`src/rtl/writeback_arbiter.sv`:
```
// Writeback arbiter: merges ALU, LSU and MUL results onto one register-file write port.
// The ALU path is unbuffered and has priority; LSU and MUL results queue in small FIFOs.
module writeback_arbiter #(
    parameter int FIFO_DEPTH = 2
) (
    input  logic        clk,
    input  logic        rst,
    input  logic [38:0] alu_wb_inf,
    input  logic [38:0] lsu_wb_inf,
    input  logic [38:0] mul_wb_inf,
    output logic        wb_stall,
    output logic        rf_we,
    output logic [4:0]  rf_waddr,
    output logic [31:0] rf_wdata,
    output logic [1:0]  retire_count,
    output logic [63:0] instret
);

    // Input bundle layout: {instruction_valid, register_write, rd[4:0], exe_result[31:0]}
    localparam int VALID_BIT = 38;
    localparam int WRITE_BIT = 37;
    localparam int ENTRY_W   = 37;
    localparam int PTR_W     = (FIFO_DEPTH > 1) ? $clog2(FIFO_DEPTH) : 1;
    localparam int CNT_W     = $clog2(FIFO_DEPTH + 1);
    localparam logic [PTR_W-1:0] LAST_PTR = PTR_W'(FIFO_DEPTH - 1);
    localparam logic [CNT_W-1:0] FULL_CNT = CNT_W'(FIFO_DEPTH);

    // Index 0 is the LSU FIFO, index 1 the MUL FIFO; lower index wins arbitration.
    logic [ENTRY_W-1:0] mem_q [2][FIFO_DEPTH];
    logic [PTR_W-1:0]   wr_ptr_q [2];
    logic [PTR_W-1:0]   wr_ptr_d [2];
    logic [PTR_W-1:0]   rd_ptr_q [2];
    logic [PTR_W-1:0]   rd_ptr_d [2];
    logic [CNT_W-1:0]   cnt_q [2];
    logic [CNT_W-1:0]   cnt_d [2];
    logic [ENTRY_W-1:0] in_entry_s [2];
    logic [1:0]         push_s;
    logic [1:0]         pop_s;
    logic               consume_s;
    logic               alu_req_s;
    logic               grant_s;
    logic [ENTRY_W-1:0] grant_entry_s;

    logic        rf_we_q, rf_we_d;
    logic [4:0]  rf_waddr_q, rf_waddr_d;
    logic [31:0] rf_wdata_q, rf_wdata_d;
    logic [1:0]  retire_q, retire_d;
    logic [63:0] instret_q, instret_d;

    function automatic logic [PTR_W-1:0] next_ptr(input logic [PTR_W-1:0] ptr);
        return (ptr == LAST_PTR) ? '0 : ptr + PTR_W'(1);
    endfunction

    assign wb_stall     = (cnt_q[0] == FULL_CNT) || (cnt_q[1] == FULL_CNT);
    assign rf_we        = rf_we_q;
    assign rf_waddr     = rf_waddr_q;
    assign rf_wdata     = rf_wdata_q;
    assign retire_count = retire_q;
    assign instret      = instret_q;

    // Consumption, arbitration, FIFO bookkeeping and write-port next state.
    always_comb begin
        consume_s     = !wb_stall;
        in_entry_s[0] = lsu_wb_inf[ENTRY_W-1:0];
        in_entry_s[1] = mul_wb_inf[ENTRY_W-1:0];
        push_s[0]     = consume_s && lsu_wb_inf[VALID_BIT] && lsu_wb_inf[WRITE_BIT];
        push_s[1]     = consume_s && mul_wb_inf[VALID_BIT] && mul_wb_inf[WRITE_BIT];
        alu_req_s     = consume_s && alu_wb_inf[VALID_BIT] && alu_wb_inf[WRITE_BIT];
        pop_s         = 2'b00;
        grant_s       = 1'b0;
        grant_entry_s = '0;

        if (alu_req_s) begin
            grant_s       = 1'b1;
            grant_entry_s = alu_wb_inf[ENTRY_W-1:0];
        end else if (cnt_q[0] != '0) begin
            grant_s       = 1'b1;
            pop_s[0]      = 1'b1;
            grant_entry_s = mem_q[0][rd_ptr_q[0]];
        end else if (cnt_q[1] != '0) begin
            grant_s       = 1'b1;
            pop_s[1]      = 1'b1;
            grant_entry_s = mem_q[1][rd_ptr_q[1]];
        end else begin
            grant_s       = 1'b0;
        end

        for (int i = 0; i < 2; i++) begin
            wr_ptr_d[i] = push_s[i] ? next_ptr(wr_ptr_q[i]) : wr_ptr_q[i];
            rd_ptr_d[i] = pop_s[i]  ? next_ptr(rd_ptr_q[i]) : rd_ptr_q[i];
            case ({push_s[i], pop_s[i]})
                2'b10:   cnt_d[i] = cnt_q[i] + CNT_W'(1);
                2'b01:   cnt_d[i] = cnt_q[i] - CNT_W'(1);
                default: cnt_d[i] = cnt_q[i];
            endcase
        end

        // rd=0 still moves address/data so the port reflects the granted entry.
        rf_we_d    = grant_s && (grant_entry_s[36:32] != 5'd0);
        rf_waddr_d = grant_s ? grant_entry_s[36:32] : rf_waddr_q;
        rf_wdata_d = grant_s ? grant_entry_s[31:0]  : rf_wdata_q;

        if (consume_s) begin
            retire_d = {1'b0, alu_wb_inf[VALID_BIT]} + {1'b0, lsu_wb_inf[VALID_BIT]}
                     + {1'b0, mul_wb_inf[VALID_BIT]};
        end else begin
            retire_d = 2'd0;
        end
        instret_d = instret_q + {62'd0, retire_q};
    end

    // FIFO control state and registered write-port outputs.
    always_ff @(posedge clk or posedge rst) begin
        if (rst) begin
            for (int i = 0; i < 2; i++) begin
                wr_ptr_q[i] <= '0;
                rd_ptr_q[i] <= '0;
                cnt_q[i]    <= '0;
            end
            rf_we_q    <= 1'b0;
            rf_waddr_q <= 5'd0;
            rf_wdata_q <= 32'd0;
            retire_q   <= 2'd0;
            instret_q  <= 64'd0;
        end else begin
            for (int i = 0; i < 2; i++) begin
                wr_ptr_q[i] <= wr_ptr_d[i];
                rd_ptr_q[i] <= rd_ptr_d[i];
                cnt_q[i]    <= cnt_d[i];
            end
            rf_we_q    <= rf_we_d;
            rf_waddr_q <= rf_waddr_d;
            rf_wdata_q <= rf_wdata_d;
            retire_q   <= retire_d;
            instret_q  <= instret_d;
        end
    end

    // FIFO storage; entries are only meaningful while counted, so no reset is needed.
    always_ff @(posedge clk) begin
        for (int i = 0; i < 2; i++) begin
            if (push_s[i]) begin
                mem_q[i][wr_ptr_q[i]] <= in_entry_s[i];
            end
        end
    end

endmodule

```
`config.mk`:
```
export PLATFORM = asap7
export DESIGN_NAME = writeback_arbiter
export DESIGN_NICKNAME = d
export VERILOG_FILES = /design/src/rtl/writeback_arbiter.sv
export SDC_FILE = /design/constraint.sdc
export NUM_CORES = 1
export LEC_CHECK = 0
export BUFFER_PORTS_ARGS = -buffer_cell BUFx2_ASAP7_75t_R
export CORE_ASPECT_RATIO = 1.5
export CORE_MARGIN = 3
export CORE_UTILIZATION = 57
export CORNER = WC
export CTS_CLUSTER_DIAMETER = 50
export CTS_CLUSTER_SIZE = 12
export DETAILED_ROUTE_END_ITERATION = 10
export HOLD_SLACK_MARGIN = 2.0
export PLACE_DENSITY = 0.82
export REMOVE_ABC_BUFFERS = 1
export SLEW_MARGIN = 20
export SYNTH_ARGS = -nofsm -noshare
export SYNTH_HDL_FRONTEND = slang
export SYNTH_SLANG_ARGS = --single-unit
export TNS_END_PERCENT = 1
```
`constraint.sdc`:
```
# times in ps, capacitances in fF
create_clock -name clk -period 760 [get_ports clk]
set_clock_uncertainty 5 [all_clocks]
set_input_delay 38 -clock clk [delete_from_list [all_inputs] [get_ports clk]]
set_output_delay 38 -clock clk [all_outputs]
set_load 1 [all_outputs]
```
==> impl_results.md, run 1 <==
* First-pass GRT wire length at 7.287 mm
* Clock tree root buffer cell: BUFx4
* Routed WL per cell at 2.414 microns
* Hold Crit Class: in2async
* Place WS at 94.66 ps
* Post-route DRC at 0
* Endpoint class of the critical path: register
* Fin util at 78.42%
* Status: complete, no violations
* Die H at 27.45 microns
* Period utilization at 89.53%
* CP Data Arrival Time at 784 ps
* YS warnings at 1
* Via count at 15280
* Layout Cells excl Fill at 2204
* Post-DP HPWL at 3.029 mm
* Sequential share of the synthesized area at 48.96%
* Static Leak at 2596 nW
* Hold buffers post-CTS at 353
* Die area at 557.2 sq um
* Synth Cell Area at 174.9 sq um
* Final ANT Viol Nets at 0
* Worst-path clk slew at 26 ps
* DRT M2 WL at 1.542 mm
* I/O pin total at 224
* Core ar. at 300.2 sq um
* GRT Overall Usage at 10.01%
* M3 WL at 2.635 mm
* Rows at 78
* Vias in the first global route at 13700
* GR Overflow Total at 0
* Worst VDD drop at 0.002682 V
* Crit path max fanout at 17
* Gate Count Post-Synth at 1276
* Yosys reg bits at 260
* Iteration count of the initial detailed-routing pass at 4
* Vias/cell at 6.931
* RSZ-0062 raised after global routing: false
* Port bufs at 223
* Power per cell area at 6530 nW/um^2
* Largest net degree at the start of global routing at 71
* Share of cells above drive strength 1 at 45.12%
* Reg area at 85.61 sq um
* Max-Cap Viols at 0
* Final min period at 680.4 ps
* Fin. max-slew vios at 0
* Largest stage delay, worst path at 119 ps
* Crit path kind: reg2reg
* Clk sinks at 260
* Setup-failing EPs final at 0
* Slowest library cell on the worst path: OR5x2
* Ant diodes at 0
* P&R area growth vs syn at 34.65%
* Area of the multi-input gates at 75.50 sq um
* Drt total wl at 5.321 mm
* Total CTS buffers at 25
* Fin. Hold Viols at 0
* Fmax at 1470 MHz
* CP delay by family, top: simple AND/OR/NAND/NOR gates
* Cells after DPL at 1716
* Tightest Pin Transition at 246.0 ps
* Latest clock arrival within the worst-skew pair at 147 ps
* Slew HR at 23.12%
* Starting Density at 58.24%
* Max Root-Sink Buffers at 3
* Synth cell types at 35
* Sum of negative setup slack at 0 ps
* Cell mode on critical path: OR4x2
* Setup bufs post-CTS at 0
* NumNets Final at 2152
* Critical Path Start Type: register
* Bufs and invs on worst path at 0
* Commonest non-fill, non-tap cells in the layout: 690 x BUFx2, 189 x INVx1, 175 x AO21x1
* Design Power at 1.537 mW
* RePlAce Congestion at 0.5622
* M4 WL at 902 microns
* Most common cell after layout, fill and taps aside: BUFx2
* Die width at 20.30 microns
* Fill cells at 1159
* Mean area per synthesized cell at 0.1370 sq um
* CTS tree: built
* Crit path cell chain: NOR2x1, FAx1, OR5x2, OR4x1, OR4x2, OR4x2, XNOR2x2
* H-tree depth at 1
* DR iter-0 viols at 356
* Post-route setup slack at 79.59 ps
* Worst Path Required at 864 ps
[synth_stat cells]
cell,number,area share (%)
INVx1,190,4.8
AO21x1,175,8.8
DFFHQNx1,148,25
NOR2x1,146,7.3
DFFASRHQNx1,112,24
NAND2x1,72,3.6
BUFx2,70,2.9
OR3x1,51,2.6
OA21x2,47,2.7
AND2x2,46,2.3
XNOR2x2,42,3.9
OA211x2,34,2.3
AO221x1,22,1.8
AO22x1,17,1.3
OR4x1,17,0.99
AND3x1,16,0.80
AOI21x1,11,0.73
OR5x1,11,0.73
OR2x2,8,0.40
OAI21x1,7,0.47
OR4x2,6,0.40
NOR3x1,4,0.37
AOI22x1,3,0.25
XOR2x2,3,0.28
AND4x1,2,0.12
AND5x1,2,0.13
BUFx6f,2,0.17
FAx1,2,0.23
OR2x4,2,0.13
OR5x2,2,0.15
XNOR2x1,2,0.20
AOI211x1,1,0.10
AOI221x1,1,0.12
OAI22x1,1,0.083
TIEHIx1,1,0.025
[worst paths after layout]
| kind | startpoint | end | slack (ps) | cells after the start |
|---|---|---|---|---|
| setup / recovery | instret[0] | instret[63] | 80 | 7 |
| hold / removal | rst | instret[21] | 9 | 6 |
| setup reg to reg | instret[0] | instret[63] | 80 | 7 |
| hold reg to reg | instret[39] | instret[39] | 89 | 1 |
| max in group asynchronous | rst | rf_wdata[10] | 630 | 6 |
| min in group clk | alu_wb_inf[23] | rf_wdata[23] | 11 | 5 |
[power by group]
group	internal [mW]	switching [mW]	leakage [nW]	total [mW]
Combinational	0.394	0.327	1810	0.722
Sequential	0.512	0.0964	686	0.609
Clock	0.0998	0.106	95.7	0.206
[final cells by class]
| cell class | instances | area share [%] |
|---|---|---|
| Tap cell | 156 | 1.932 |
| Clock buffer | 42 | 2.291 |
| Sequential cell | 260 | 36.36 |
| Inverter | 190 | 3.548 |
| Clock inverter | 2 | 0.06193 |
| Timing Repair Buffer | 689 | 21.66 |
| Multi-Input combinational cell | 753 | 32.07 |
| Tie cell | 112 | 2.081 |
[tightest hold or removal path, delay by kind of cell]
kind	cells	cell delay [ps]
buf+inv	6	167
[stage by stage]
stage	instance area, sq um	hold WS [ps]
finish	235.4	8.810
global route	235.4	1.842
CTS	228.7	-55.13
detailed placement	197.4	73.53
global placement	197.1	73.11
floorplan	174.3	45.73
[routing by layer]
metal	track usage, %	up-vias
M7	0	-
M6	0	0
M5	3.030	2
M4	5.320	174
M3	20.81	1453
M2	19.67	8091
M1	-	5557
[state kept, by name, summed over array words and instances, names as in the netlist]
name          count
rf_waddr          5
instret          64
cnt_q             4
mem_q           148
rf_we             1
retire_count      2
rf_wdata         32
rd_ptr_q          2
wr_ptr_q          2
[kinds of logic after synthesis]
kind of cell | count (synthesis) | share of synthesized area, %
AOI/OAI and AO/OA | 319 | 18.63
xor gates and xnor gates | 47 | 4.328
other | 1 | 0.02501
and+or+nand+nor | 385 | 19.99
adders and majority gates | 2 | 0.2335
DFF | 260 | 48.96
buffers and inverters | 262 | 7.838
No activity file was read; power rests on OpenSTA's default activity.
==> run 2: changes to the inputs <==
CORE_UTILIZATION = 60   (was 57)
PLACE_DENSITY = 0.85   (was 0.82)
clock period = 867 ps   (was 760 ps; I/O delays follow)
==> impl_results.md, run 2 (synthesized netlist as in run 1, its figures left out) <==
* Vias/cell at 7.031 (was 6.931)
* Starting Density at 61.40% (was 58.24%)
* Worst Path Required at 972 ps (was 864 ps)
* Placed Area at 196.5 sq um (was 197.4 sq um)
* Sum of negative setup slack at 0 ps (unchanged)
* Bufs and invs on worst path at 0 (unchanged)
* Final ANT Viol Nets at 0 (unchanged)
* Tightest Pin Transition at 265.4 ps (was 246.0 ps)
* Die area at 536.5 sq um (was 557.2 sq um)
* Hold buffers post-CTS at 350 (was 353)
* Total CTS buffers at 25 (unchanged)
* Max Root-Sink Buffers at 3 (unchanged)
* Iteration count of the initial detailed-routing pass at 4 (unchanged)
* Final min period at 715.1 ps (was 680.4 ps)
* Crit path kind: reg2reg (unchanged)
* GRT Overall Usage at 10.15% (was 10.01%)
* Die width at 19.94 microns (was 20.30 microns)
* Max-Cap Viols at 0 (unchanged)
* Final instance area at 233.3 sq um (was 235.4 sq um)
* Crit path cell chain: NOR2x1, FAx1, OR5x2, OR4x1, OR4x2, OR4x2, XNOR2x2 (unchanged)
* Largest stage delay, worst path at 128 ps (was 119 ps)
* H-tree depth at 1 (unchanged)
* Cells after DPL at 1705 (was 1716)
* Static Leak at 2599 nW (was 2596 nW)
* Routed WL per cell at 2.459 microns (was 2.414 microns)
* Setup bufs post-CTS at 0 (unchanged)
* Post-DP HPWL at 2.979 mm (was 3.029 mm)
* Drt total wl at 5.303 mm (was 5.321 mm)
* First-pass GRT wire length at 7.099 mm (was 7.287 mm)
* Worst-path clk slew at 26 ps (about the same)
* Clk sinks at 260 (unchanged)
* Design Power at 1.341 mW (was 1.537 mW)
* Period utilization at 82.48% (was 89.53%)
* Setup-failing EPs final at 0 (unchanged)
* Crit path from: retire_count[0] (was instret[0])
* Die H at 26.91 microns (was 27.45 microns)
* NumNets Final at 2111 (was 2152)
* Post-CTS sizing at 0
* Latest clock arrival within the worst-skew pair at 145 ps (was 147 ps)
* Critical Path Start Type: register (unchanged)
* Layout Cells excl Fill at 2157 (was 2204)
* Core ar. at 284.8 sq um (was 300.2 sq um)
* Reg area at 85.61 sq um (unchanged)
* Most common cell after layout, fill and taps aside: BUFx2 (unchanged)
* Crit path max fanout at 17 (unchanged)
* CP Data Arrival Time at 820 ps (was 784 ps)
* Cell mode on critical path: OR4x2 (unchanged)
* Ant diodes at 0 (unchanged)
* Via count at 15170 (was 15280)
* DR iter-0 viols at 381 (was 356)
* Fmax at 1398 MHz (was 1470 MHz)
* Fin. max-slew vios at 0 (unchanged)
* Endpoint class of the critical path: register (unchanged)
* GR Overflow Total at 0 (unchanged)
* Vias in the first global route at 13410 (was 13700)
* Rows at 76 (was 78)
* Largest net degree at the start of global routing at 75 (was 71)
* Max reg flops at 148 (unchanged)
* Commonest non-fill, non-tap cells in the layout: 646 x BUFx2, 189 x INVx1, 175 x AO21x1 (was 690 x BUFx2, 189 x INVx1, 175 x AO21x1)
* Area of the multi-input gates at 75.50 sq um (unchanged)
* Worst Min Path Start: mul_wb_inf[20]
* Fill cells at 1055 (was 1159)
* Slowest library cell on the worst path: OR4x2 (was OR5x2)
* Clock tree root buffer cell: BUFx4 (unchanged)
* Slew HR at 17.07% (was 23.12%)
* I/O pin total at 224 (unchanged)
* Post-route DRC at 0 (unchanged)
* Share of cells above drive strength 1 at 43.94% (was 45.12%)
* Place WS at 166.5 ps (was 94.66 ps)
* Port bufs at 223 (unchanged)
* Hold Crit Class: in2reg (was in2async)
* Status: complete, no violations (unchanged)
* Power per cell area at 5747 nW/um^2 (was 6530 nW/um^2)
* Post-route setup slack at 151.9 ps (was 79.59 ps)
* CP delay by family, top: simple AND/OR/NAND/NOR gates (unchanged)
* RSZ-0062 raised after global routing: false (unchanged)
* Fin. Hold Viols at 0 (unchanged)
* P&R area growth vs syn at 33.40% (was 34.65%)
* CTS tree: built (unchanged)
* Worst VDD drop at 0.001980 V (was 0.002682 V)
* RR Startpoint: retire_count[0] (was instret[0])
* RePlAce Congestion at 0.5674 (was 0.5622)
run 2: cell count changes in the layout (fill, tap and decap cells not counted):
cell,delta
BUFx2,-44
BUFx16f,+4
BUFx5,-4
BUFx3,+2
BUFx12,+1
BUFx12f,+1
BUFx4f,-1
BUFx6f,-1
INVx3,-1
run 2: worst paths after layout:
path | endpoint | slack (ps) | depth (start not counted)
setup / recovery | instret[56] | 152 | 7
hold / removal | mem_q[0][131] | 8 | 5
setup reg to reg | instret[56] | 152 | 7
hold reg to reg | instret[39] | 87 | 1
max in group asynchronous | rf_wdata[8] | 601 | 8
min in group asynchronous | instret[18] | 13 | 5
run 2: layout make-up:
cell class	instances	share of cell area, %
clock buffer	41	2.281
clock inverter	1	0.03125
sequential	260	36.70
tie	112	2.100
multi-input combinational	753	32.36
inverter	190	3.581
tap	152	1.900
timing repair buffer	648	21.04
run 2: per-stage QoR:
step,utilization [%],hold slack (ps)
finish,81.91,8.179
floorplan,-,51.08
CTS,79.86,-30.90
global route,81.91,1.514
detailed placement,69.01,78.79
global placement,68.92,78.32
run 2: worst register-to-register path: stages (launching register included):
cell,delay (ps)
DFFASRHQNx1,109
NOR2x1,32
FAx1,54
OR5x2,113
OR4x1,103
OR4x2,130
OR4x2,89
XNOR2x2,46
run 2: routing by layer:
metal,vias to the layer above,global-route usage (%),wire [microns]
M7,-,0,2
M4,204,5.295,1000
M6,2,0,3
M3,1561,20.53,2542
M1,5474,-,-
M5,4,2.494,253
M2,7921,21.23,1501
run 2: where the power goes:
| part | switching, mW | internal [mW] | leakage (nW) |
|---|---|---|---|
| logic | 0.289 | 0.339 | 1820 |
| registers | 0.0831 | 0.449 | 686 |
| clock network | 0.0921 | 0.0862 | 93.7 |
==> run 3: changes to the inputs <==
ABC_AREA = 1   (was unset)
CORE_UTILIZATION = 52   (was 60)
PLACE_DENSITY = 0.78   (was 0.85)
clock period = 570 ps   (was 867 ps; I/O delays follow)
==> impl_results.md, run 3 <==
* Status: complete, no violations (unchanged)
* Hold WS at 6.581 ps (was 8.179 ps)
* Period utilization at 98.89% (was 82.48%)
* Worst r2r path cells at 8 (was 7)
* Setup-failing EPs final at 0 (unchanged)
* Mean area per synthesized cell at 0.1371 sq um (was 0.1370 sq um)
* Most common cell after layout, fill and taps aside: BUFx2 (unchanged)
* Post-synthesis simple-gate area fraction at 27.93% (was 19.99%)
* Ant diodes at 0 (unchanged)
* Post-route DRC at 0 (unchanged)
* Largest net degree at the start of global routing at 59 (was 75)
* Die area at 641.7 sq um (was 536.5 sq um)
* Post-synth top area share at 22.42% (was 24.68%)
* Final instance area at 258.1 sq um (was 233.3 sq um)
* Max reg flops at 148 (unchanged)
* Rows at 86 (was 76)
* Drt total wl at 5.770 mm (was 5.303 mm)
* Vias in the first global route at 14840 (was 13410)
* GRT Overall Usage at 9.987% (was 10.15%)
* Routed WL per cell at 2.418 microns (was 2.459 microns)
* Worst VDD drop at 0.003623 V (was 0.001980 V)
* Area of the multi-input gates at 92.67 sq um (was 75.50 sq um)
* M3 WL at 3.049 mm (was 2.542 mm)
* Synth cell types at 35 (unchanged)
* Sequential share of the synthesized area at 44.48% (was 48.96%)
* Port bufs at 223 (unchanged)
* Sum of negative setup slack at 0 ps (unchanged)
* NumNets Final at 2323 (was 2111)
* I/O pin total at 224 (unchanged)
* Final min period at 563.7 ps (was 715.1 ps)
* Synth Flop Type: DFFHQNx1 (unchanged)
* Hold Path Cell Cnt at 5 (unchanged)
* Latest clock arrival within the worst-skew pair at 132 ps (was 145 ps)
* Share of cells above drive strength 1 at 42.68% (was 43.94%)
* Vias/cell at 6.661 (was 7.031)
* GR Overflow Total at 0 (unchanged)
* Synth Cell Area at 192.5 sq um (was 174.9 sq um)
* Clk sinks at 260 (unchanged)
* Fmax at 1774 MHz (was 1398 MHz)
* Clock power frac at 17.4% (was 13.3%)
* Slew HR at 23.65% (was 17.07%)
* YS warnings at 1 (unchanged)
* Final ANT Viol Nets at 0 (unchanged)
* Iteration count of the initial detailed-routing pass at 6 (was 4)
* Placed Area at 215.4 sq um (was 196.5 sq um)
* Power per cell area at 8936 nW/um^2 (was 5747 nW/um^2)
* CTS tree: built (unchanged)
* First-pass GRT wire length at 8.197 mm (was 7.099 mm)
* Synth top area cells: DFFHQNx1 22%, DFFASRHQNx1 22%, NOR2x1 12%, AO21x1 9.5%, NAND2x1 5.0% (was DFFHQNx1 25%, DFFASRHQNx1 24%, AO21x1 8.8%, NOR2x1 7.3%, INVx1 4.8%)
* Reg area at 85.61 sq um (unchanged)
* Xor/xnor share of the synthesized area at 4.008% (was 4.328%)
* Endpoint class of the critical path: register (unchanged)
* Adder-cell share of the synthesized area at 0.2121% (was 0.2335%)
* P&R area growth vs syn at 34.11% (was 33.40%)
* DR iter-0 viols at 291 (was 381)
* Fin. Hold Viols at 0 (unchanged)
* RePlAce Congestion at 0.5697 (was 0.5674)
* Worst Path Required at 682 ps (was 972 ps)
* Compound-Gate Fraction of Synth Area at 15.91% (was 18.63%)
* Yosys reg bits at 260 (unchanged)
* Count leader, synth: NOR2x1 (was INVx1)
* Tightest Pin Transition at 244.3 ps (was 265.4 ps)
* Post-DP HPWL at 3.606 mm (was 2.979 mm)
* Comb power frac at 47.1% (was 46.9%)
* Crit path max fanout at 54 (was 17)
* Crit path kind: reg2reg (unchanged)
* Switching share of power at 35.09% (was 34.59%)
* Fin. max-slew vios at 0 (unchanged)
* Max Root-Sink Buffers at 3 (unchanged)
* Static Leak at 2797 nW (was 2599 nW)
* Die H at 29.56 microns (was 26.91 microns)
* Hold Crit Class: in2reg (unchanged)
* Clock tree root buffer cell: BUFx8 (was BUFx4)
* Pint at 1.494 mW (was 0.8742 mW)
* M4 WL at 857 microns (was 1.000 mm)
* Critical Path Start Type: register (unchanged)
* Fill cells at 1499 (was 1055)
* Starting Density at 52.93% (was 61.40%)
* Max-Cap Viols at 0 (unchanged)
* Synth top cells by count: 271 x NOR2x1, 209 x AO21x1, 162 x INVx1 (was 190 x INVx1, 175 x AO21x1, 148 x DFFHQNx1)
* Switch Pwr at 0.8094 mW (was 0.4637 mW)
* Layout Cells excl Fill at 2386 (was 2157)
* H-tree depth at 1 (unchanged)
* Commonest non-fill, non-tap cells in the layout: 717 x BUFx2, 269 x NOR2x1, 209 x AO21x1 (was 646 x BUFx2, 189 x INVx1, 175 x AO21x1)
* Largest family of logic cells by synthesized area: simple AND/OR/NAND/NOR gates (unchanged)
* Synth async-reset ratio at 43.08% (unchanged)
* Die width at 21.71 microns (was 19.94 microns)
* Total CTS buffers at 25 (unchanged)
* Gate Count Post-Synth at 1404 (was 1276)
* RSZ-0062 raised after global routing: true (was false)
* Via count at 15890 (was 15170)
* Core ar. at 363.6 sq um (was 284.8 sq um)
* Sequential power share at 35.5% (was 39.8%)
* Fin util at 70.98% (was 81.91%)
* Worst-path clk slew at 18 ps (was 26 ps)
* Area leader, netlist: DFFHQNx1 (unchanged)
* CP Data Arrival Time at 676 ps (was 820 ps)
* DRT M2 WL at 1.583 mm (was 1.501 mm)
* Cells after DPL at 1884 (was 1705)
==> run 3: worst max-delay path: stages (launching register included) <==
cell and delay (ps):
DFFASRHQNx1 117, AOI22x1 80, BUFx2 61, NAND2x1 34, NOR2x1 33, BUFx6f 72
NOR2x1 43, AO21x1 45, BUFx2 33
==> run 3: power by group through the flow <==
stage | Clock, mW | Sequential, mW | Combinational (mW)
CTS | 0.398 | 0.808 | 1.02
detailed placement | 0 | 0.817 | 0.880
finish | 0.401 | 0.818 | 1.09
floorplan | 0 | 0.826 | 0.719
global placement | 0 | 0.813 | 0.870
global route | 0.414 | 0.826 | 1.13
==> run 3: layout make-up <==
class,instances,area share [%]
clock inverter,1,0.02824
multi-input combinational,916,35.90
timing repair buffer,722,20.89
tie,112,1.898
sequential,260,33.17
inverter,165,2.858
tap,172,1.943
clock buffer,38,3.305
==> run 3: per-stage QoR <==
step / power (mW) / setup slack, ps
2_1_floorplan: 1.545 / -226.9
3_3_place_gp: 1.683 / 19.73
3_5_place_dp: 1.697 / 8.090
4_1_cts: 2.231 / 6.146
5_1_grt: 2.369 / -5.309
6_report: 2.306 / 6.330
==> run 3: final timing paths <==
path | start | endpoint | slack [ps]
setup / recovery | cnt_q[0] | mem_q[0][0] | 6
hold / removal | mul_wb_inf[38] | cnt_q[1] | 7
setup reg to reg | cnt_q[0] | mem_q[0][0] | 6
hold reg to reg | mem_q[0][6] | rf_wdata[6] | 92
max in group asynchronous | rst | instret[27] | 403
min in group asynchronous | rst | wr_ptr_q[1] | 16
==> run 3: logic make-up after synthesis <==
logic type,after synthesis
buffers and inverters,227
xor gates and xnor gates,48
DFF,260
and+or+nand+nor,558
adders and majority gates,2
other,1
AOI/OAI and AO/OA,308
==> run 3: metal layers <==
layer | GRT usage, % | vias up
M7 | 0 | -
M6 | 0 | 0
M5 | 2.813 | 4
M4 | 4.773 | 206
M3 | 22.71 | 1330
M2 | 17.88 | 8441
M1 | - | 5912
==> run 3: what timing repair did <==
action | in CTS | in global routing
setup endpoints to repair | 1 | 23
setup buffers | 1 | 5
hold buffers | 386 | 71
endpoints found under the hold margin | 251 | 36
resized for setup | 0 | 8
pin swaps | 1 | 4
